### src/rtl/raybox_pov_pkg.sv
// raybox_pov_pkg
//   Shared definitions for the raybox POV controller: default vector width,
//   movement step shift, reset point-of-view constants (Q6.10) and the
//   commit FSM state encoding.
package raybox_pov_pkg;

  localparam int POV_VEC_W      = 16;
  localparam int POV_STEP_SHIFT = 4;
  localparam int POV_N_COMP     = 6;  // playerX/Y, facingX/Y, vplaneX/Y

  localparam logic [15:0] POV_PLAYER_X0 = 16'h0C00;  // 3.0
  localparam logic [15:0] POV_PLAYER_Y0 = 16'h0C00;  // 3.0
  localparam logic [15:0] POV_FACING_X0 = 16'h0400;  // 1.0
  localparam logic [15:0] POV_FACING_Y0 = 16'h0000;  // 0.0
  localparam logic [15:0] POV_VPLANE_X0 = 16'h0000;  // 0.0
  localparam logic [15:0] POV_VPLANE_Y0 = 16'h0200;  // 0.5

  typedef enum logic [0:0] {
    ST_IDLE   = 1'b0,
    ST_COMMIT = 1'b1
  } pov_state_e;

endpackage

### src/rtl/raybox_spi_rx.sv
// raybox_spi_rx
//   Receives one POV frame from an SPI host (mode 0, MSB first). The raw
//   pins are brought into clk through 2-FF synchronisers; mosi is sampled on
//   the synchronised sclk rising edge while ss_n is low. The ss_n rising edge
//   closes the frame: exactly FRAME_BITS bits gives frame_valid, anything
//   else gives frame_err.
// Ports
//   clk, reset_n          clock, async active-low reset
//   i_sclk/i_mosi/i_ss_n  raw SPI pins (asynchronous to clk)
//   frame_valid           1-cycle pulse, payload holds a complete frame
//   frame_err             1-cycle pulse, frame discarded (bad bit count)
//   payload               shifted frame, first received bit at the MSB
module raybox_spi_rx
  import raybox_pov_pkg::*;
#(
  parameter int VEC_W = POV_VEC_W
) (
  input  logic                        clk,
  input  logic                        reset_n,
  input  logic                        i_sclk,
  input  logic                        i_mosi,
  input  logic                        i_ss_n,
  output logic                        frame_valid,
  output logic                        frame_err,
  output logic [POV_N_COMP*VEC_W-1:0] payload
);

  localparam int FRAME_BITS = POV_N_COMP * VEC_W;
  localparam int CNT_W      = $clog2(FRAME_BITS + 2);
  localparam logic [CNT_W-1:0] CNT_FULL = CNT_W'(FRAME_BITS);
  localparam logic [CNT_W-1:0] CNT_SAT  = CNT_W'(FRAME_BITS + 1);

  logic [1:0]            sclk_sync_q, sclk_sync_d;
  logic [1:0]            mosi_sync_q, mosi_sync_d;
  logic [1:0]            ss_sync_q,   ss_sync_d;
  logic                  sclk_prev_q, sclk_prev_d;
  logic                  ss_prev_q,   ss_prev_d;
  logic [CNT_W-1:0]      cnt_q,       cnt_d;
  logic [FRAME_BITS-1:0] shift_q,     shift_d;
  logic                  valid_q,     valid_d;
  logic                  err_q,       err_d;

  logic sclk_rise, ss_fall, ss_rise;

  always_comb begin
    sclk_sync_d = {sclk_sync_q[0], i_sclk};
    mosi_sync_d = {mosi_sync_q[0], i_mosi};
    ss_sync_d   = {ss_sync_q[0], i_ss_n};
    sclk_prev_d = sclk_sync_q[1];
    ss_prev_d   = ss_sync_q[1];

    sclk_rise = sclk_sync_q[1] & ~sclk_prev_q;
    ss_fall   = ~ss_sync_q[1] & ss_prev_q;
    ss_rise   = ss_sync_q[1] & ~ss_prev_q;

    cnt_d   = cnt_q;
    shift_d = shift_q;
    valid_d = 1'b0;
    err_d   = 1'b0;

    if (ss_fall) begin
      cnt_d = '0;
    end else if (!ss_sync_q[1] && sclk_rise) begin
      // Overlong frames stop shifting but keep counting one past full so
      // the closing edge still sees a bad count.
      if (cnt_q < CNT_FULL) shift_d = {shift_q[FRAME_BITS-2:0], mosi_sync_q[1]};
      if (cnt_q < CNT_SAT)  cnt_d   = cnt_q + 1'b1;
    end

    if (ss_rise) begin
      if (cnt_q == CNT_FULL) valid_d = 1'b1;
      else                   err_d   = 1'b1;
    end
  end

  // ss_n synchronisers reset to the idle-high level so releasing reset with
  // the bus idle does not look like a frame boundary.
  always_ff @(posedge clk or negedge reset_n) begin
    if (!reset_n) begin
      sclk_sync_q <= '0;
      mosi_sync_q <= '0;
      ss_sync_q   <= 2'b11;
      sclk_prev_q <= 1'b0;
      ss_prev_q   <= 1'b1;
      cnt_q       <= '0;
      shift_q     <= '0;
      valid_q     <= 1'b0;
      err_q       <= 1'b0;
    end else begin
      sclk_sync_q <= sclk_sync_d;
      mosi_sync_q <= mosi_sync_d;
      ss_sync_q   <= ss_sync_d;
      sclk_prev_q <= sclk_prev_d;
      ss_prev_q   <= ss_prev_d;
      cnt_q       <= cnt_d;
      shift_q     <= shift_d;
      valid_q     <= valid_d;
      err_q       <= err_d;
    end
  end

  assign frame_valid = valid_q;
  assign frame_err   = err_q;
  assign payload     = shift_q;

endmodule

### src/rtl/raybox_pov_ctrl.sv
// raybox_pov_ctrl
//   Owns the committed point-of-view vectors (player, facing, vplane) and
//   only changes them on a frame boundary. A complete SPI upload waits in a
//   shadow register; on frame_tick it wins over the movement buttons.
//   Otherwise the synchronised buttons move the player along facing (F/B)
//   and vplane (L/R) by vector >>> STEP_SHIFT, wrapping in VEC_W bits.
// Ports
//   clk, reset_n                 clock, async active-low reset
//   i_sclk/i_mosi/i_ss_n         raw SPI from the host
//   moveL/moveR/moveF/moveB      raw movement request levels
//   frame_tick                   1-cycle pulse at start of vblank
//   new_player*/facing*/vplane*  committed POV
//   write_new_position           1-cycle strobe while new_* show a new value
//   spi_pending                  uploaded frame waiting for commit
//   spi_err                      1-cycle pulse, SPI frame discarded
//
// State table
//   state     | meaning
//   ST_IDLE   | waiting for frame_tick
//   ST_COMMIT | new_* just updated (strobe high if anything changed); ticks ignored
module raybox_pov_ctrl
  import raybox_pov_pkg::*;
#(
  parameter int               VEC_W      = POV_VEC_W,
  parameter int               STEP_SHIFT = POV_STEP_SHIFT,
  parameter logic [VEC_W-1:0] PLAYER_X0  = POV_PLAYER_X0,
  parameter logic [VEC_W-1:0] PLAYER_Y0  = POV_PLAYER_Y0,
  parameter logic [VEC_W-1:0] FACING_X0  = POV_FACING_X0,
  parameter logic [VEC_W-1:0] FACING_Y0  = POV_FACING_Y0,
  parameter logic [VEC_W-1:0] VPLANE_X0  = POV_VPLANE_X0,
  parameter logic [VEC_W-1:0] VPLANE_Y0  = POV_VPLANE_Y0
) (
  input  logic             clk,
  input  logic             reset_n,
  input  logic             i_sclk,
  input  logic             i_mosi,
  input  logic             i_ss_n,
  input  logic             moveL,
  input  logic             moveR,
  input  logic             moveF,
  input  logic             moveB,
  input  logic             frame_tick,
  output logic [VEC_W-1:0] new_playerX,
  output logic [VEC_W-1:0] new_playerY,
  output logic [VEC_W-1:0] new_facingX,
  output logic [VEC_W-1:0] new_facingY,
  output logic [VEC_W-1:0] new_vplaneX,
  output logic [VEC_W-1:0] new_vplaneY,
  output logic             write_new_position,
  output logic             spi_pending,
  output logic             spi_err
);

  localparam int FRAME_BITS = POV_N_COMP * VEC_W;

  logic                  rx_valid, rx_err;
  logic [FRAME_BITS-1:0] rx_payload;

  raybox_spi_rx #(.VEC_W(VEC_W)) u_spi_rx (
    .clk        (clk),
    .reset_n    (reset_n),
    .i_sclk     (i_sclk),
    .i_mosi     (i_mosi),
    .i_ss_n     (i_ss_n),
    .frame_valid(rx_valid),
    .frame_err  (rx_err),
    .payload    (rx_payload)
  );

  pov_state_e              state_q, state_d;
  logic [FRAME_BITS-1:0]   shadow_q, shadow_d;
  logic                    pending_q, pending_d;
  logic                    strobe_q, strobe_d;
  logic [3:0]              btn_meta_q, btn_q;  // {L, R, F, B}
  logic signed [VEC_W-1:0] px_q, px_d, py_q, py_d;
  logic signed [VEC_W-1:0] fx_q, fx_d, fy_q, fy_d;
  logic signed [VEC_W-1:0] vx_q, vx_d, vy_q, vy_d;

  logic                    btn_l, btn_r, btn_f, btn_b;
  logic                    fwd_en, side_en;
  logic signed [VEC_W-1:0] stp_fx, stp_fy, stp_vx, stp_vy;
  logic signed [VEC_W-1:0] dfx, dfy, dsx, dsy;

  always_comb begin
    {btn_l, btn_r, btn_f, btn_b} = btn_q;
    // Opposing buttons cancel each other on their own axis only.
    fwd_en  = btn_f ^ btn_b;
    side_en = btn_l ^ btn_r;

    stp_fx = fx_q >>> STEP_SHIFT;
    stp_fy = fy_q >>> STEP_SHIFT;
    stp_vx = vx_q >>> STEP_SHIFT;
    stp_vy = vy_q >>> STEP_SHIFT;

    dfx = !fwd_en  ? '0 : (btn_b ? -stp_fx : stp_fx);
    dfy = !fwd_en  ? '0 : (btn_b ? -stp_fy : stp_fy);
    dsx = !side_en ? '0 : (btn_l ? -stp_vx : stp_vx);
    dsy = !side_en ? '0 : (btn_l ? -stp_vy : stp_vy);

    state_d   = state_q;
    shadow_d  = shadow_q;
    pending_d = pending_q;
    strobe_d  = 1'b0;
    px_d = px_q;
    py_d = py_q;
    fx_d = fx_q;
    fy_d = fy_q;
    vx_d = vx_q;
    vy_d = vy_q;

    // The update is registered on the edge that enters ST_COMMIT, so new_*
    // and the strobe are both visible during the COMMIT cycle.
    case (state_q)
      ST_IDLE: begin
        if (frame_tick) begin
          state_d = ST_COMMIT;
          if (pending_q) begin
            px_d = shadow_q[5*VEC_W +: VEC_W];
            py_d = shadow_q[4*VEC_W +: VEC_W];
            fx_d = shadow_q[3*VEC_W +: VEC_W];
            fy_d = shadow_q[2*VEC_W +: VEC_W];
            vx_d = shadow_q[1*VEC_W +: VEC_W];
            vy_d = shadow_q[0*VEC_W +: VEC_W];
            pending_d = 1'b0;
            strobe_d  = 1'b1;
          end else if (fwd_en || side_en) begin
            px_d = px_q + dfx + dsx;
            py_d = py_q + dfy + dsy;
            strobe_d = 1'b1;
          end
        end
      end
      ST_COMMIT: state_d = ST_IDLE;
      default:   state_d = ST_IDLE;
    endcase

    // A frame completing alongside a commit survives as pending for the
    // next tick.
    if (rx_valid) begin
      shadow_d  = rx_payload;
      pending_d = 1'b1;
    end
  end

  always_ff @(posedge clk or negedge reset_n) begin
    if (!reset_n) begin
      state_q    <= ST_IDLE;
      shadow_q   <= '0;
      pending_q  <= 1'b0;
      strobe_q   <= 1'b0;
      btn_meta_q <= '0;
      btn_q      <= '0;
      px_q       <= PLAYER_X0;
      py_q       <= PLAYER_Y0;
      fx_q       <= FACING_X0;
      fy_q       <= FACING_Y0;
      vx_q       <= VPLANE_X0;
      vy_q       <= VPLANE_Y0;
    end else begin
      state_q    <= state_d;
      shadow_q   <= shadow_d;
      pending_q  <= pending_d;
      strobe_q   <= strobe_d;
      btn_meta_q <= {moveL, moveR, moveF, moveB};
      btn_q      <= btn_meta_q;
      px_q       <= px_d;
      py_q       <= py_d;
      fx_q       <= fx_d;
      fy_q       <= fy_d;
      vx_q       <= vx_d;
      vy_q       <= vy_d;
    end
  end

  assign new_playerX        = px_q;
  assign new_playerY        = py_q;
  assign new_facingX        = fx_q;
  assign new_facingY        = fy_q;
  assign new_vplaneX        = vx_q;
  assign new_vplaneY        = vy_q;
  assign write_new_position = strobe_q;
  assign spi_pending        = pending_q;
  assign spi_err            = rx_err;

endmodule

### config.mk
export PLATFORM = asap7
export DESIGN_NAME = raybox_pov_ctrl
export DESIGN_NICKNAME = d
export VERILOG_FILES = /design/src/rtl/raybox_pov_pkg.sv /design/src/rtl/raybox_spi_rx.sv /design/src/rtl/raybox_pov_ctrl.sv
export SDC_FILE = /design/constraint.sdc
export NUM_CORES = 1
export LEC_CHECK = 0
export BUFFER_PORTS_ARGS = -buffer_cell BUFx2_ASAP7_75t_R
export CAP_MARGIN = 20
export CORE_MARGIN = 1.2
export CORE_UTILIZATION = 50
export CORNER = WC
export CTS_CLUSTER_SIZE = 10
export DETAILED_ROUTE_END_ITERATION = 8
export PLACE_DENSITY_LB_ADDON = 0.08
export SLEW_MARGIN = 25
export SYNTH_ARGS = -nofsm -noshare
export SYNTH_HDL_FRONTEND = slang
export SYNTH_HIERARCHICAL = 1
export SYNTH_MINIMUM_KEEP_SIZE = 0
export SYNTH_SLANG_ARGS = --single-unit
### constraint.sdc
# times in ps, capacitances in fF
create_clock -name clk -period 930 [get_ports clk]
set_input_delay 46.5 -clock clk [delete_from_list [all_inputs] [get_ports clk]]
set_output_delay 46.5 -clock clk [all_outputs]
set_load 5 [all_outputs]
[After elaboration in Yosys (flattened, before gate mapping)]
Index checks and enable logic that the tools add are counted.
Operators by class
  $add $sub $neg: 9
  order comparisons: 2
  eq/ne operators: 2
  muxes and demuxes: 28
  bitwise logic cells: 10
  reductions and logical operators: 12
Operators with widths (number)
  $mux W16: 12
  $add A16 B16 Y16: 4
  $neg A16 Y16: 4
  $mux W7: 3
  $lt A7 B7 Y1 const B: 2
  $mux W1: 12
  $reduce_and A3 Y1: 3
  $reduce_bool A2 Y1: 4
  $add A7 B1 Y7 const B: 1
  $eq A7 B7 Y1 const B: 1
  $not A1 Y1: 5
  $reduce_and A2 Y1: 2
  $and A1 B1 Y1: 3
  $ne A2 B1 Y1 const B: 1
  $pmux W1 S2: 1
  $xor A1 B1 Y1: 2
  $logic_and A1 B1 Y1: 1
  $logic_not A1 Y1: 1
  $logic_or A1 B1 Y1: 1
Word-level totals
  register bits: 316
  input port bits: 10
  output and inout bits: 99
  word-level logic and storage cells: 84

[Logic depth before layout (Yosys ltp)]
Gate-level depths: netlist of run 1.
  depth in word-level cells: 7
  mapped depth: 19

[Modules after synthesis]
Netlist of run 1, hierarchy kept.
By module, submodules not included
  raybox_pov_ctrl: times used 1, cells each 1226, area each 176.447 sq um, seq. area each 76.953 sq um
  raybox_spi_rx: times used 1, cells each 465, area each 73.264 sq um, seq. area each 42.836 sq um

[Worst setup path before layout of run 1]
No wires, ideal clock.
  kind: flip-flop to flip-flop
  from: register btn_q[3]
  to: register px_q[12], in the netlist new_playerX[12]
  library setup time: 38.7 ps
  data arrival time: 914.6 ps
  data required time: 891.3 ps
  path slack: -23.3 ps
  cell stages (with the launch flop): 20
  period minus slack after synthesis: 953.3 ps
  path through: DFFASRHQNx1 -> INVx1 -> NAND2x1 -> BUFx3 -> BUFx2 -> OA21x2 -> OA21x2 -> FAx1 -> NAND2x1 -> FAx1 -> FAx1 -> INVx1 -> MAJx2 -> AO221x1 -> OA211x2 -> OA31x2 -> MAJx2 -> OA211x2 -> AO21x1 -> AOI211x1
Between the ends
  cells in the longest elaborated chain, start to end: 5
  elaborated cells between the ends (all ways): 9
Ends and longest elaborated chain
  from (decl): line raybox_pov_ctrl.sv:74  | logic [3:0] btn_meta_q, btn_q;
  from (signal assigned): line raybox_pov_ctrl.sv:165  | btn_q <= btn_meta_q;
  $mux W16 or $xor A1 B1 Y1 (tied branches): line raybox_pov_ctrl.sv:97, raybox_pov_ctrl.sv:88
  $mux W16: line raybox_pov_ctrl.sv:97  | dsx = !side_en ? '0 : (btn_l ? -stp_vx : stp_vx);
  $add A16 B16 Y16: line raybox_pov_ctrl.sv:127  | px_d = px_q + dfx + dsx;
  $mux W16: line raybox_pov_ctrl.sv:126  | end else if (fwd_en || side_en) begin
  $mux W16: line raybox_pov_ctrl.sv:117  | if (pending_q) begin
  to (signal assigned): line raybox_pov_ctrl.sv:166  | px_q <= px_d;
  to (decl): line raybox_pov_ctrl.sv:75  | logic signed [VEC_W-1:0] px_q, px_d, py_q, py_d;
Parallel ways exist; a longest one is shown, timed or not. The select of a mux whose other input is x is not followed.
A chain may end at the register's enable or synchronous reset.

[Worst setup path in the final report of run 1]
  from: register btn_q[2]
  to: register px_q[12], in the netlist new_playerX[12]
Between the ends
  cells in the longest elaborated chain, start to end: 5
  elaborated cells between the ends (all ways): 8
Ends and longest elaborated chain
  $xor A1 B1 Y1 (*): line raybox_pov_ctrl.sv:88  | side_en = btn_l ^ btn_r;
  $mux W16: line raybox_pov_ctrl.sv:97
  $add A16 B16 Y16: line raybox_pov_ctrl.sv:127
  $mux W16: line raybox_pov_ctrl.sv:126
  $mux W16: line raybox_pov_ctrl.sv:117
Every way passes the cells marked *; elsewhere a longest branch is shown, timed or not. The select of a mux whose other input is x is not followed.

==> results by group, run 1 <==
Status
  – Outcome: complete, no violations

Worst setup path
  – Critical-path maximum fanout: 6
  – Critical path startpoint category: flip-flop
  – Required time of the critical path: ~1000 ps
  – Series of cell instances along the critical path: INVx2, NAND2x2, OA21x2, OA21x2, FAx1, NAND2x1, FAx1, FAx1, INVx1, MAJx2, AO221x1, OA211x2, OA31x2, MAJx2, OA211x2, AO21x1, AOI211x1
  – Worst-path cell with the longest stage delay: DFFASRHQNx1_ASAP7_75t_R
  – Slack of the worst reg-to-reg path: 10 ps
  – Critical path capture point type: flip-flop
  – Critical path data arrival time: 1007 ps
  – Max incr delay on CP: ~110 ps
  – First element of the critical path: btn_q[2]
  – Top cell by count, worst path: FAx1_ASAP7_75t_R
  – Worst reg-to-reg path cell count: 17
  – Worst reg2reg startpoint: btn_q[2]
  – Endpoint of the worst-slack reg-to-reg timing path: new_playerX[12]
  – Class of the most critical setup path: flip-flop to flip-flop

Routing
  – Drt first-iter violations: around 370
  – Number of vias in the routed layout: approximately 16000
  – Detailed Routing Iterations Pass 1: 4
  – DRC: 0
  – Average routed wire per standard cell: between 2 and 2.5 um
  – Post-DRT Antenna Nets: 0
  – Post-Route WL: between 5 and 6 mm
  – Post-detailed-route via-to-cell ratio: roughly 7.0

STA
  – Clock tree skew after final layout: between 10 and 15 ps
  – Unrepaired setup endpoints after global routing: yes
  – Worst hold slack across all endpoints: 18.17 ps
  – Tightest Pin Transition: approximately 230 ps
  – Part of the cycle the worst path needs: 0.9897
  – Setup slack after layout: about 9.6 ps
  – Setup-violating endpoint count in the final report: 0
  – Final count of hold timing violations: 0
  – Slew Viols, Final: 0
  – Fmax: approximately 1.1 GHz
  – Minimum clock period after layout: between 900 and 1000 ps
  – Worst-case headroom to the max-slew limit: 0.2725

Cells and area
  – Diode insertion count for antenna repair: 0
  – Final nets: approximately 2200
  – Ratio of cells with drive above 1 in the final layout: 0.3070
  – Area growth from synthesis to layout: 15.72%
  – Final standard cell count with taps included and fillers excluded: 2340

Floorplan
  – Die Footprint: between 600 and 700 um^2
  – Number of ports placed on the die boundary: 109
  – Floorplan die height: ~25 um
  – Row count: 82
  – Starting Density: 0.5057
  – Core Region: roughly 500 um^2
  – Horiz. Die Dim: 24.75 um

Min path
  – Type of the most critical hold path: input pin to flip-flop
  – Destination of the worst hold path: spi_pending
  – Hold Startpoint: frame_tick
  – Count of cells along the worst hold path: 4

Place
  – Detail Placement HPWL: between 3 and 4 mm
  – Placer congestion estimate: about 0.58
  – Total placed cells including tap cells: around 2300
  – Port bufs: approximately 110
  – Setup slack after placement: about 0.4 ps

Synthesis
  – Most repeated cell in the gate-level netlist after synthesis: DFFASRHQNx1_ASAP7_75t_R
  – Ys flop type: DFFASRHQNx1_ASAP7_75t_R
  – Largest cells by area after synthesis: DFFASRHQNx1_ASAP7_75t_R, OA21x2_ASAP7_75t_R, NAND2x1_ASAP7_75t_R, AO21x1_ASAP7_75t_R, INVx1_ASAP7_75t_R
  – Cell count after synthesis: 1691
  – Synth warnings: 33
  – Post-synth top area cell: DFFASRHQNx1_ASAP7_75t_R
  – Unique cell type count in the Yosys netlist: between 40 and 50
  – Share of synthesized flip-flops with an asynchronous set or reset: 1.000
  – Top-area cell type share of the netlist area: 0.4797
  – Synth cell count leaders: DFFASRHQNx1_ASAP7_75t_R, INVx1_ASAP7_75t_R, OA21x2_ASAP7_75t_R
  – Synthesis-stage register bit count: between 300 and 400
  – Per-instance average area after synthesis: about 0.15 um^2
  – Synthesized cell area: between 200 and 250 um^2
  – Sequential-to-total area share from yosys stat: 0.4797

Clock network
  – Register clock-pin slew on the reported worst setup and hold paths: ~16 ps
  – Num CTS Buffers: 37
  – Clk sinks: about 320
  – Clock insertion delay at the later pin of the skew report: ~130 ps
  – Cell at the root of the clock tree: BUFx8_ASAP7_75t_R
  – Deepest level of the CTS H-tree: 2
  – Clock tree from TritonCTS: done
  – Maximum number of buffers from clock root to sink: 3

Global route
  – Aggregate global routing overflow: 0
  – Combined global-route utilization of all metal layers: 0.09907
  – Pin count of the biggest net entering global routing: just under 80
  – First-pass GRT wire length: approximately 7.9 mm
  – Via count of the first global-routing pass: about 15000

Power and ir drop
  – Max rail drop VDD: between 1 and 1.5 mV
  – Leakage power total: about 3200 nW
  – Power per cell area: between 2000 and 3000 mW/mm^2

Flow run
  – Maximum Capacitance Violations: 0
-- cells by family (layout without fill, tap and decap cells) --
family / after synthesis / after routing / synth area share
AO/OA/AOI/OAI: 490 / 490 / 0.2047
XOR/XNOR: 64 / 64 / 0.04140
adder cells (fa/ha/maj): 45 / 45 / 0.03328
buffers and inverters: 336 / 507 / 0.08069
flip-flops: 316 / 316 / 0.4797
other: 2 / 316 / 0.0003503
AND/OR/NAND/NOR: 438 / 438 / 0.1599
-- through the flow --
stage | utilization | power [mW] | TNS (ps) | cell area, um^2
floorplan | - | 0.4406 | -24.04 | 263.5
global placement | 0.5508 | 0.4697 | 0 | 272.0
detailed placement | 0.5517 | 0.4718 | 0 | 272.4
CTS | 0.5814 | 0.8046 | 0 | 287.1
global route | 0.5852 | 0.8304 | -44.37 | 289.0
finish | 0.5852 | 0.8033 | 0 | 289.0
-- state kept, by name, summed over array words and instances, names as in the netlist, 2 cells and up --
name	cells
new_facingX	16
new_facingY	16
btn_meta_q	4
u_spi_rx/sclk_sync_q	2
u_spi_rx/mosi_sync_q	2
new_vplaneX	16
u_spi_rx/payload	96
u_spi_rx/cnt_q	7
shadow_q	96
new_vplaneY	16
u_spi_rx/ss_sync_q	2
new_playerX	16
btn_q	4
new_playerY	16
-- report_power, final --
part | switching [mW] | internal, mW | total, mW
logic | 0.0970 | 0.0910 | 0.190
clock network | 0.125 | 0.205 | 0.330
registers | 0.0233 | 0.259 | 0.283
-- cell type report --
cell class	count	area, um^2
multi-input combinational	1037	110.1
fill	2643	204.8
inverter	246	10.91
tie	316	13.82
sequential	316	119.8
clock inverter	2	0.4520
tap	164	4.782
clock buffer	38	11.46
timing repair buffer	221	17.69
-- layout by cell type (no fill, tap or decap), types with 6 or more instances in the layout --
cell / netlist / layout
BUFx3_ASAP7_75t_R: 5 / 11
INVx1_ASAP7_75t_R: 243 / 239
OA22x2_ASAP7_75t_R: 6 / 6
BUFx8_ASAP7_75t_R: 0 / 7
AND2x2_ASAP7_75t_R: 43 / 41
BUFx5_ASAP7_75t_R: 2 / 7
OR2x2_ASAP7_75t_R: 27 / 27
OR3x1_ASAP7_75t_R: 25 / 25
AO221x1_ASAP7_75t_R: 7 / 7
AO22x1_ASAP7_75t_R: 12 / 12
DFFASRHQNx1_ASAP7_75t_R: 316 / 316
BUFx16f_ASAP7_75t_R: 0 / 34
OAI21x1_ASAP7_75t_R: 17 / 17
AOI22x1_ASAP7_75t_R: 9 / 9
OA211x2_ASAP7_75t_R: 36 / 36
XOR2x2_ASAP7_75t_R: 13 / 13
BUFx6f_ASAP7_75t_R: 5 / 9
AND3x1_ASAP7_75t_R: 30 / 28
XNOR2x2_ASAP7_75t_R: 46 / 46
AO21x1_ASAP7_75t_R: 153 / 153
AOI21x1_ASAP7_75t_R: 42 / 42
NAND2x1_ASAP7_75t_R: 189 / 185
TIEHIx1_ASAP7_75t_R: 2 / 316
NOR2x1_ASAP7_75t_R: 96 / 96
MAJx2_ASAP7_75t_R: 12 / 12
OA21x2_ASAP7_75t_R: 199 / 199
BUFx2_ASAP7_75t_R: 60 / 191
FAx1_ASAP7_75t_R: 33 / 33
-- worst max-delay path by stage --
stage                 endpoint  slack [ps]  cells after the start
6_report       new_playerX[12]          10                     17
5_1_grt        new_playerX[12]         -23                     17
4_1_cts        new_playerY[12]         0.2                     17
3_5_place_dp   new_playerX[12]         0.4                     17
3_3_place_gp   new_playerX[12]          19                     17
2_1_floorplan  new_playerX[12]         -16                     19
-- worst max-delay path, delay by kind of cell (launching register included) --
kind            cells  cell delay (ps)
compound gates      8              343
fa+ha+maj           5              278
buf+inv             2               63
flops               1              114
simple gates        2               76
-- layer usage --
layer,track usage,part of all wire,vias up,routed length [um]
M1,-,-,6014,-
M2,0.2471,0.41,9496,2061
M3,0.1967,0.49,766,2475
M4,0.02291,0.081,117,409
M5,0.02051,0.024,0,120
M6,0,0,0,0
M7,0,0,-,0
-- timing repair --
item                                   4_1_cts  5_1_grt
setup endpoints to repair                    4        8
setup buffers                                4       11
hold buffers                                32        0
endpoints found under the hold margin       65        0
pin swaps                                    4       13
cloned                                       0        0
Note: power is estimated with default switching activity, not from simulation.
==> run 2, diff against run 1 <==
--- a/config.mk
+++ b/config.mk
@@ -13,6 +13,7 @@
 export CTS_CLUSTER_SIZE = 10
 export DETAILED_ROUTE_END_ITERATION = 8
 export PLACE_DENSITY_LB_ADDON = 0.08
+export REMOVE_ABC_BUFFERS = 1
 export SLEW_MARGIN = 25
 export SYNTH_ARGS = -nofsm -noshare
 export SYNTH_HDL_FRONTEND = slang
==> run 2 against run 1 <==
Total power is 0.60% higher. Non-clock buffer count grew 3. Sequential cell count unchanged. Critical endpoint unchanged. Largest power group unchanged.
==> results by group, run 2 (synthesized netlist as in run 1, its figures left out) <==
Status
  – Outcome: complete, no violations

Clock network
  – Cell at the root of the clock tree: BUFx8_ASAP7_75t_R
  – Clock tree from TritonCTS: done
  – Clock insertion delay at the later pin of the skew report: 133 ps (+4 ps)
  – Num CTS Buffers: 37 (unchanged)
  – Deepest level of the CTS H-tree: 2 (unchanged)
  – Clk sinks: 316 (unchanged)
  – Maximum number of buffers from clock root to sink: 3 (unchanged)
  – Register clock-pin slew on the reported worst setup and hold paths: 16 ps (about the same)

Cells and area
  – Most frequent cells in the layout: DFFASRHQNx1_ASAP7_75t_R, TIEHIx1_ASAP7_75t_R, INVx1_ASAP7_75t_R
  – Fin util: 0.5868 (+0.001595)
  – Area growth from synthesis to layout: 16.03%
  – Diode insertion count for antenna repair: 0 (unchanged)
  – Number of filler cells placed in the layout: 2656 (+0.49%)
  – Ratio of cells with drive above 1 in the final layout: 0.3083 (+0.001272)
  – Final nets: 2221 (+0.14%)
  – Final standard cell count with taps included and fillers excluded: 2344 (+0.17%)

Global route
  – Pin count of the biggest net entering global routing: 84 (+9.1%)
  – Combined global-route utilization of all metal layers: 0.09838 (-0.0006884)
  – Via count of the first global-routing pass: 14676 (+0.45%)
  – Aggregate global routing overflow: 0 (unchanged)
  – First-pass GRT wire length: 7.815 mm (-0.46%)

Worst setup path
  – Endpoint of the worst-slack reg-to-reg timing path: new_playerX[12]
  – Worst reg-to-reg path cell count: 17 (unchanged)
  – Slack of the worst reg-to-reg path: 9 ps (about the same)
  – Top cell by count, worst path: FAx1_ASAP7_75t_R
  – Max incr delay on CP: 114 ps (about the same)
  – Worst-path cell with the longest stage delay: DFFASRHQNx1_ASAP7_75t_R
  – Critical path startpoint category: flip-flop
  – Critical-path maximum fanout: 4 (-2)
  – Critical path capture point type: flip-flop
  – Series of cell instances along the critical path: INVx2, NAND2x2, OA21x2, OA21x2, FAx1, NAND2x1, FAx1, FAx1, INVx1, MAJx2, AO221x1, OA211x2, OA31x2, MAJx2, OA211x2, AO21x1, AOI211x1
  – Required time of the critical path: 1018 ps (+2 ps)
  – Critical path data arrival time: 1010 ps (+3 ps)
  – Worst reg2reg startpoint: btn_q[1]
  – Class of the most critical setup path: flip-flop to flip-flop

Routing
  – Drt first-iter violations: 351 (-6.1%)
  – Post-DRT Antenna Nets: 0 (unchanged)
  – Post-Route WL: 5.023 mm (-0.85%)
  – Number of vias in the routed layout: 16338 (-0.34%)
  – DRC: 0 (unchanged)
  – Post-detailed-route via-to-cell ratio: 6.970 (-0.51%)
  – Average routed wire per standard cell: 2.143 um (-1.0%)
  – Detailed Routing Iterations Pass 1: 3 (-1)

STA
  – Setup-violating endpoint count in the final report: 0 (unchanged)
  – Part of the cycle the worst path needs: 0.9909 (+0.001124)
  – Fmax: 1.085 GHz (-0.11%)
  – Tightest Pin Transition: 220.3 ps (-12.55 ps)
  – Slew Viols, Final: 0 (unchanged)
  – Final count of hold timing violations: 0 (unchanged)
  – Clock tree skew after final layout: 12.89 ps (+0.05070 ps)
  – Unrepaired setup endpoints after global routing: yes
  – Worst-case headroom to the max-slew limit: 0.3117 (+0.03922)
  – Minimum clock period after layout: 921.5 ps (+1.046 ps)

Power and ir drop
  – Max rail drop VDD: 1.353 mV (+1.4%)
  – Power per cell area: 2789 mW/mm^2 (+0.33%)
  – Leakage power total: 3255 nW (+0.22%)

Floorplan
  – Horiz. Die Dim: 24.75 um (unchanged)
  – Die Footprint: 612.4 um^2 (unchanged)
  – Floorplan die height: 24.75 um (unchanged)
  – Core Region: 493.8 um^2 (unchanged)
  – Starting Density: 0.5057 (unchanged)
  – Row count: 82 (unchanged)
  – Number of ports placed on the die boundary: 109 (unchanged)

Flow run
  – Maximum Capacitance Violations: 0 (unchanged)

Place
  – Placer congestion estimate: 0.5689 (-2.1%)
  – Total placed cells including tap cells: 2251 (+0.044%)
  – Detail Placement HPWL: 3.551 mm (-1.9%)
  – Port bufs: 108 (unchanged)

Min path
  – Type of the most critical hold path: input pin to async pin
[run 2: cell type report]
type | instances | area, um^2 | area share
Clock buffer | 38 | 11.46 | 0.03955
Clock inverter | 3 | 0.8894 | 0.003069
Inverter | 246 | 10.95 | 0.03779
Multi-Input combinational cell | 1037 | 109.9 | 0.3794
Sequential cell | 316 | 119.8 | 0.4134
Tap cell | 164 | 4.782 | 0.01650
Tie cell | 316 | 13.82 | 0.04770
Timing Repair Buffer | 224 | 18.14 | 0.06260
[run 2: power by group]
part / switching [mW] / internal (mW)
Combinational: 0.0962 / 0.0906
Sequential: 0.0237 / 0.259
Clock: 0.129 / 0.207
Total: 0.249 / 0.556
[run 2: repair_timing]
item,4_1_cts,5_1_grt
endpoints found under the hold margin,56,0
pin swaps,1,15
endpoints found under the setup margin,1,8
hold buffers,33,0
setup buffers,0,15
[run 2: how the worst max path moves through the flow]
stage | start | endpoint
2_1_floorplan | u_spi_rx/frame_valid | shadow_q[0]
3_3_place_gp | btn_q[0] | new_playerX[12]
3_5_place_dp | btn_q[0] | new_playerX[12]
4_1_cts | btn_q[3] | new_playerX[12]
5_1_grt | btn_q[1] | new_playerX[12]
6_report | btn_q[1] | new_playerX[12]
[run 2: routing by layer]
metal / wire length (um) / global-route usage
M2: 1957 / 0.2362
M6: 0 / 0
M5: 148 / 0.02326
M3: 2534 / 0.2015
M7: 0 / 0
M4: 383 / 0.02159
[run 2: per-stage QoR]
stage | power (mW) | cell area [um^2] | hold slack [ps] | TNS (ps) | worst slack [ps]
2_1_floorplan | 0.4380 | 254.1 | 3.658 | -41069 | -644.8
3_5_place_dp | 0.4717 | 272.2 | 53.54 | 0 | 10.22
4_1_cts | 0.8104 | 287.1 | 12.69 | 0 | 0.6773
6_report | 0.8081 | 289.7 | 2.090 | 0 | 8.506
5_1_grt | 0.8366 | 289.7 | 0.1537 | -57.97 | -26.01
3_3_place_gp | 0.4700 | 272.0 | 53.27 | 0 | 23.11
[run 2: critical path, delay by kind of cell (launching register included)]
kind,cells,cell delay (ps)
AOI/OAI and AO/OA,8,342
adders and majority gates,5,275
DFF,1,114
and+or+nand+nor,2,77
buffers and inverters,2,66
==> run 3, diff against run 2 <==
--- a/config.mk
+++ b/config.mk
@@ -5,6 +5,7 @@
 export SDC_FILE = /design/constraint.sdc
 export NUM_CORES = 1
 export LEC_CHECK = 0
+export ABC_AREA = 1
 export BUFFER_PORTS_ARGS = -buffer_cell BUFx2_ASAP7_75t_R
 export CAP_MARGIN = 20
 export CORE_MARGIN = 1.2
@@ -14,7 +15,6 @@
 export DETAILED_ROUTE_END_ITERATION = 8
 export PLACE_DENSITY_LB_ADDON = 0.08
 export REMOVE_ABC_BUFFERS = 1
-export SLEW_MARGIN = 25
 export SYNTH_ARGS = -nofsm -noshare
 export SYNTH_HDL_FRONTEND = slang
 export SYNTH_HIERARCHICAL = 1
==> run 3 against run 2 <==
Final area is 2.1% lower. Sequential share of layout area increased by 0.89 points. Critical endpoint is now new_playerY[12]. Via count is 1.2% lower. Die area down 0.36%. Largest cell class unchanged. Setup slack improved by 19 ps.
==> results by group, run 3 <==
Status
  – Outcome: complete, no violations

Synthesis
  – Synth cell count leaders: AO21x1_ASAP7_75t_R, DFFASRHQNx1_ASAP7_75t_R, NOR2x1_ASAP7_75t_R
  – Per-instance average area after synthesis: 0.1400 um^2 (-5.2%)
  – Ys flop type: DFFASRHQNx1_ASAP7_75t_R
  – Synthesized cell area: 248.7 um^2 (-0.40%)
  – Synthesis-stage register bit count: 316 (unchanged)
  – Largest cells by area after synthesis: DFFASRHQNx1_ASAP7_75t_R, AO21x1_ASAP7_75t_R, NOR2x1_ASAP7_75t_R, INVx1_ASAP7_75t_R, NAND2x1_ASAP7_75t_R
  – Post-synth top area cell: DFFASRHQNx1_ASAP7_75t_R
  – Most repeated cell in the gate-level netlist after synthesis: AO21x1_ASAP7_75t_R
  – Unique cell type count in the Yosys netlist: 39 (-15%)
  – Cell count after synthesis: 1777 (+5.1%)
  – Top-area cell type share of the netlist area: 0.4816 (+0.001912)
  – Synth warnings: 33 (unchanged)
  – Share of synthesized flip-flops with an asynchronous set or reset: 1.000 (unchanged)
  – Sequential-to-total area share from yosys stat: 0.4816 (+0.001912)

Routing
  – Routed length on M2: 1.828 mm (-6.6%)
  – Average routed wire per standard cell: 2.013 um (-6.1%)
  – Drt first-iter violations: 391 (+11%)
  – Routed wl M4: 343 um (-10%)
  – M3 routed wirelength: 2.517 mm (-0.67%)
  – Post-DRT Antenna Nets: 0 (unchanged)
  – Number of vias in the routed layout: 16144 (-1.2%)
  – DRC: 0 (unchanged)
  – Post-detailed-route via-to-cell ratio: 6.780 (-2.7%)
  – Detailed Routing Iterations Pass 1: 3 (unchanged)
  – Post-Route WL: 4.792 mm (-4.6%)

Power and ir drop
  – Power share of the clock group: 0.441 (+0.026)
  – Share of total power in sequential cells: 0.305 (-0.046)
  – Internal portion of total power: 0.4942 mW (-11%)
  – Share of power burned in combinational logic: 0.255 (+0.021)
  – Power per cell area: 2673 mW/mm^2 (-4.2%)
  – Sw Share: 0.3440 (+0.03641)
  – Switching component of the power: 0.2608 mW (+4.9%)
  – Max rail drop VDD: 1.126 mV (-17%)
  – Leakage power total: 3062 nW (-5.9%)

Global route
  – GR Util M4: 0.02172 (+0.0001255)
  – Aggregate global routing overflow: 0 (unchanged)
  – Grt peak-use layer: M2
  – GR M3 Demand/Resource: 0.2042 (+0.002693)
  – Combined global-route utilization of all metal layers: 0.09522 (-0.003154)
  – Via count of the first global-routing pass: 15003 (+2.2%)
  – First-pass GRT wire length: 7.649 mm (-2.1%)
  – Pin count of the biggest net entering global routing: 76 (-9.5%)
  – M2 track demand over resource in global routing: 0.2223 (-0.01382)

STA
  – Worst-case headroom to the max-slew limit: 0.1665 (-0.1452)
  – Setup-violating endpoint count in the final report: 0 (unchanged)
  – Setup slack after layout: 27.66 ps (+19.15 ps)
  – Fmax: 1.108 GHz (+2.1%)
  – Unrepaired setup endpoints after global routing: no
  – Clock tree skew after final layout: 12.35 ps (-0.5387 ps)
  – Slew Viols, Final: 0 (unchanged)
  – Minimum clock period after layout: 902.3 ps (-19.15 ps)
  – Part of the cycle the worst path needs: 0.9703 (-0.02059)
  – Final count of hold timing violations: 0 (unchanged)
  – Tightest Pin Transition: 266.7 ps (+46.47 ps)

Worst setup path
  – Worst reg-to-reg path cell count: 17 (unchanged)
  – Worst-path cell with the longest stage delay: DFFASRHQNx1_ASAP7_75t_R
  – Top cell by count, worst path: AO21x1_ASAP7_75t_R
  – Max incr delay on CP: 107 ps (-7 ps)
  – Crit path buffers/inverters: 3 (+1)
  – Critical path data arrival time: 985 ps (-25 ps)
  – Critical-path maximum fanout: 11 (+7)
  – Slack of the worst reg-to-reg path: 28 ps (+19 ps)
  – Critical path startpoint category: flip-flop
  – Endpoint of the worst-slack reg-to-reg timing path: new_playerY[12]
  – Class of the most critical setup path: flip-flop to flip-flop
  – Series of cell instances along the critical path: XOR2x2, INVx1, AO21x1, FAx1, NAND2x1, FAx1, FAx1, INVx1, NAND2x1, AO21x1, INVx1, AO21x1, AO21x1, AOI21x1, NOR2x1, OA21x2, OAI22x1
  – Worst reg2reg startpoint: btn_q[3]
  – Critical path capture point type: flip-flop
  – Family with the most delay on the worst path: compound AO/OA/AOI/OAI gates
  – Required time of the critical path: 1012 ps (-6 ps)

Floorplan
  – Number of ports placed on the die boundary: 109 (unchanged)
  – Row count: 82 (unchanged)
  – Core Region: 492.6 um^2 (-0.24%)
  – Floorplan die height: 24.70 um (-0.18%)
  – Die Footprint: 610.2 um^2 (-0.36%)
  – Starting Density: 0.5049 (-0.0007870)
  – Horiz. Die Dim: 24.70 um (-0.18%)

Flow run
  – Maximum Capacitance Violations: 0 (unchanged)

Cells and area
  – Final standard cell count with taps included and fillers excluded: 2381 (+1.6%)
  – Ratio of cells with drive above 1 in the final layout: 0.1543 (-0.1540)
  – Area growth from synthesis to layout: 14.04%
  – Post-route standard cell area excluding fillers: 283.6 um^2 (-2.1%)
  – Commonest non-fill, non-tap cell in the layout: AO21x1_ASAP7_75t_R
  – Fin util: 0.5758 (-0.01098)
  – Most frequent cells in the layout: AO21x1_ASAP7_75t_R, DFFASRHQNx1_ASAP7_75t_R, TIEHIx1_ASAP7_75t_R
  – Diode insertion count for antenna repair: 0 (unchanged)
  – Final nets: 2258 (+1.7%)

Clock network
  – Register clock-pin slew on the reported worst setup and hold paths: 17 ps (about the same)
  – Maximum number of buffers from clock root to sink: 3 (unchanged)
  – Clock insertion delay at the later pin of the skew report: 131 ps (-3 ps)
  – Cell at the root of the clock tree: BUFx8_ASAP7_75t_R
  – Clock tree from TritonCTS: done
  – Num CTS Buffers: 37 (unchanged)
  – Clk sinks: 316 (unchanged)
  – Deepest level of the CTS H-tree: 2 (unchanged)

Place
  – Total placed cells including tap cells: 2304 (+2.4%)
  – Placer congestion estimate: 0.5563 (-2.2%)
  – Port bufs: 108 (unchanged)
  – Post-DP Area: 268.9 um^2 (-1.2%)
  – Detail Placement HPWL: 3.407 mm (-4.0%)
  – Setup slack after placement: 7.796 ps (-2.427 ps)

Min path
  – Type of the most critical hold path: input pin to async pin
run 3: changes by cell type in the layout (fill, tap and decap cells not counted), moves of 10 or more:
cell	previous run	this run
OA211x2_ASAP7_75t_R	36	11
OR2x2_ASAP7_75t_R	27	4
MAJx2_ASAP7_75t_R	12	2
AO22x1_ASAP7_75t_R	12	1
OAI21x1_ASAP7_75t_R	17	57
NOR2x1_ASAP7_75t_R	96	311
XNOR2x2_ASAP7_75t_R	46	7
XOR2x2_ASAP7_75t_R	13	31
AOI21x1_ASAP7_75t_R	42	31
BUFx2_ASAP7_75t_R	198	154
INVx1_ASAP7_75t_R	237	279
AO21x1_ASAP7_75t_R	153	370
NAND2x1_ASAP7_75t_R	185	77
OA21x2_ASAP7_75t_R	199	23
run 3: cells by family (layout without fill, tap and decap cells):
kind of cell,after synthesis,after routing,share of synthesized area
other,2,316,0.0003517
buffers and inverters,372,498,0.08664
adders and majority gates,35,35,0.02814
DFF,316,316,0.4816
xor gates and xnor gates,39,39,0.02521
and+or+nand+nor,498,498,0.1783
AOI/OAI and AO/OA,515,515,0.1998
run 3: power by group through the flow:
| stage | combinational, mW | clock, mW | sequential [mW] |
|---|---|---|---|
| 2_1_floorplan | 0.155 | 0 | 0.231 |
| 3_3_place_gp | 0.190 | 0 | 0.234 |
| 3_5_place_dp | 0.191 | 0 | 0.235 |
| 4_1_cts | 0.194 | 0.338 | 0.231 |
| 5_1_grt | 0.204 | 0.349 | 0.232 |
| 6_report | 0.193 | 0.334 | 0.231 |
run 3: cell type report:
type,count,area (um^2)
fill,2685,208.9
sequential,316,119.8
multi-input combinational,1087,107.3
tie,316,13.82
timing repair buffer,169,13.15
inverter,288,12.80
clock buffer,39,11.78
tap,164,4.782
clock inverter,2,0.2187
run 3: layer usage:
| metal | part of all wire | vias up |
|---|---|---|
| M7 | 0 | - |
| M6 | 0 | 0 |
| M5 | 0.021 | 0 |
| M4 | 0.072 | 116 |
| M3 | 0.53 | 692 |
| M2 | 0.38 | 9262 |
| M1 | - | 6074 |
run 3: how the worst max path moves through the flow:
stage | from | end | slack, ps | cells after the start
2_1_floorplan | spi_pending | new_facingX[0] | -455 | 4
3_3_place_gp | btn_q[0] | new_playerX[14] | 21 | 15
3_5_place_dp | btn_q[0] | new_playerX[14] | 8 | 15
4_1_cts | btn_q[0] | new_playerX[14] | 16 | 15
5_1_grt | btn_q[0] | new_playerY[12] | 0.9 | 17
6_report | btn_q[3] | new_playerY[12] | 28 | 17
run 3: metrics by stage:
stage	setup TNS, ps	hold slack (ps)	power (mW)
after detailed placement	0	53.42	0.4255
after global placement	0	53.46	0.4240
after global routing	0	14.60	0.7858
after floorplan	-63725	3.658	0.3859
after CTS	0	16.08	0.7627
final	0	16.12	0.7581
run 3: worst min-delay path, cell delays in order:
cell               delay [ps]
BUFx2_ASAP7_75t_R          19
BUFx2_ASAP7_75t_R          24
BUFx8_ASAP7_75t_R          35
BUFx8_ASAP7_75t_R          60
run 3: what timing repair did:
item                                    CTS  global route
hold endpoints to repair                 60             0
setup buffers                             0             3
pin swaps                                 0             2
endpoints found under the setup margin    1             3
hold buffers                             33             0
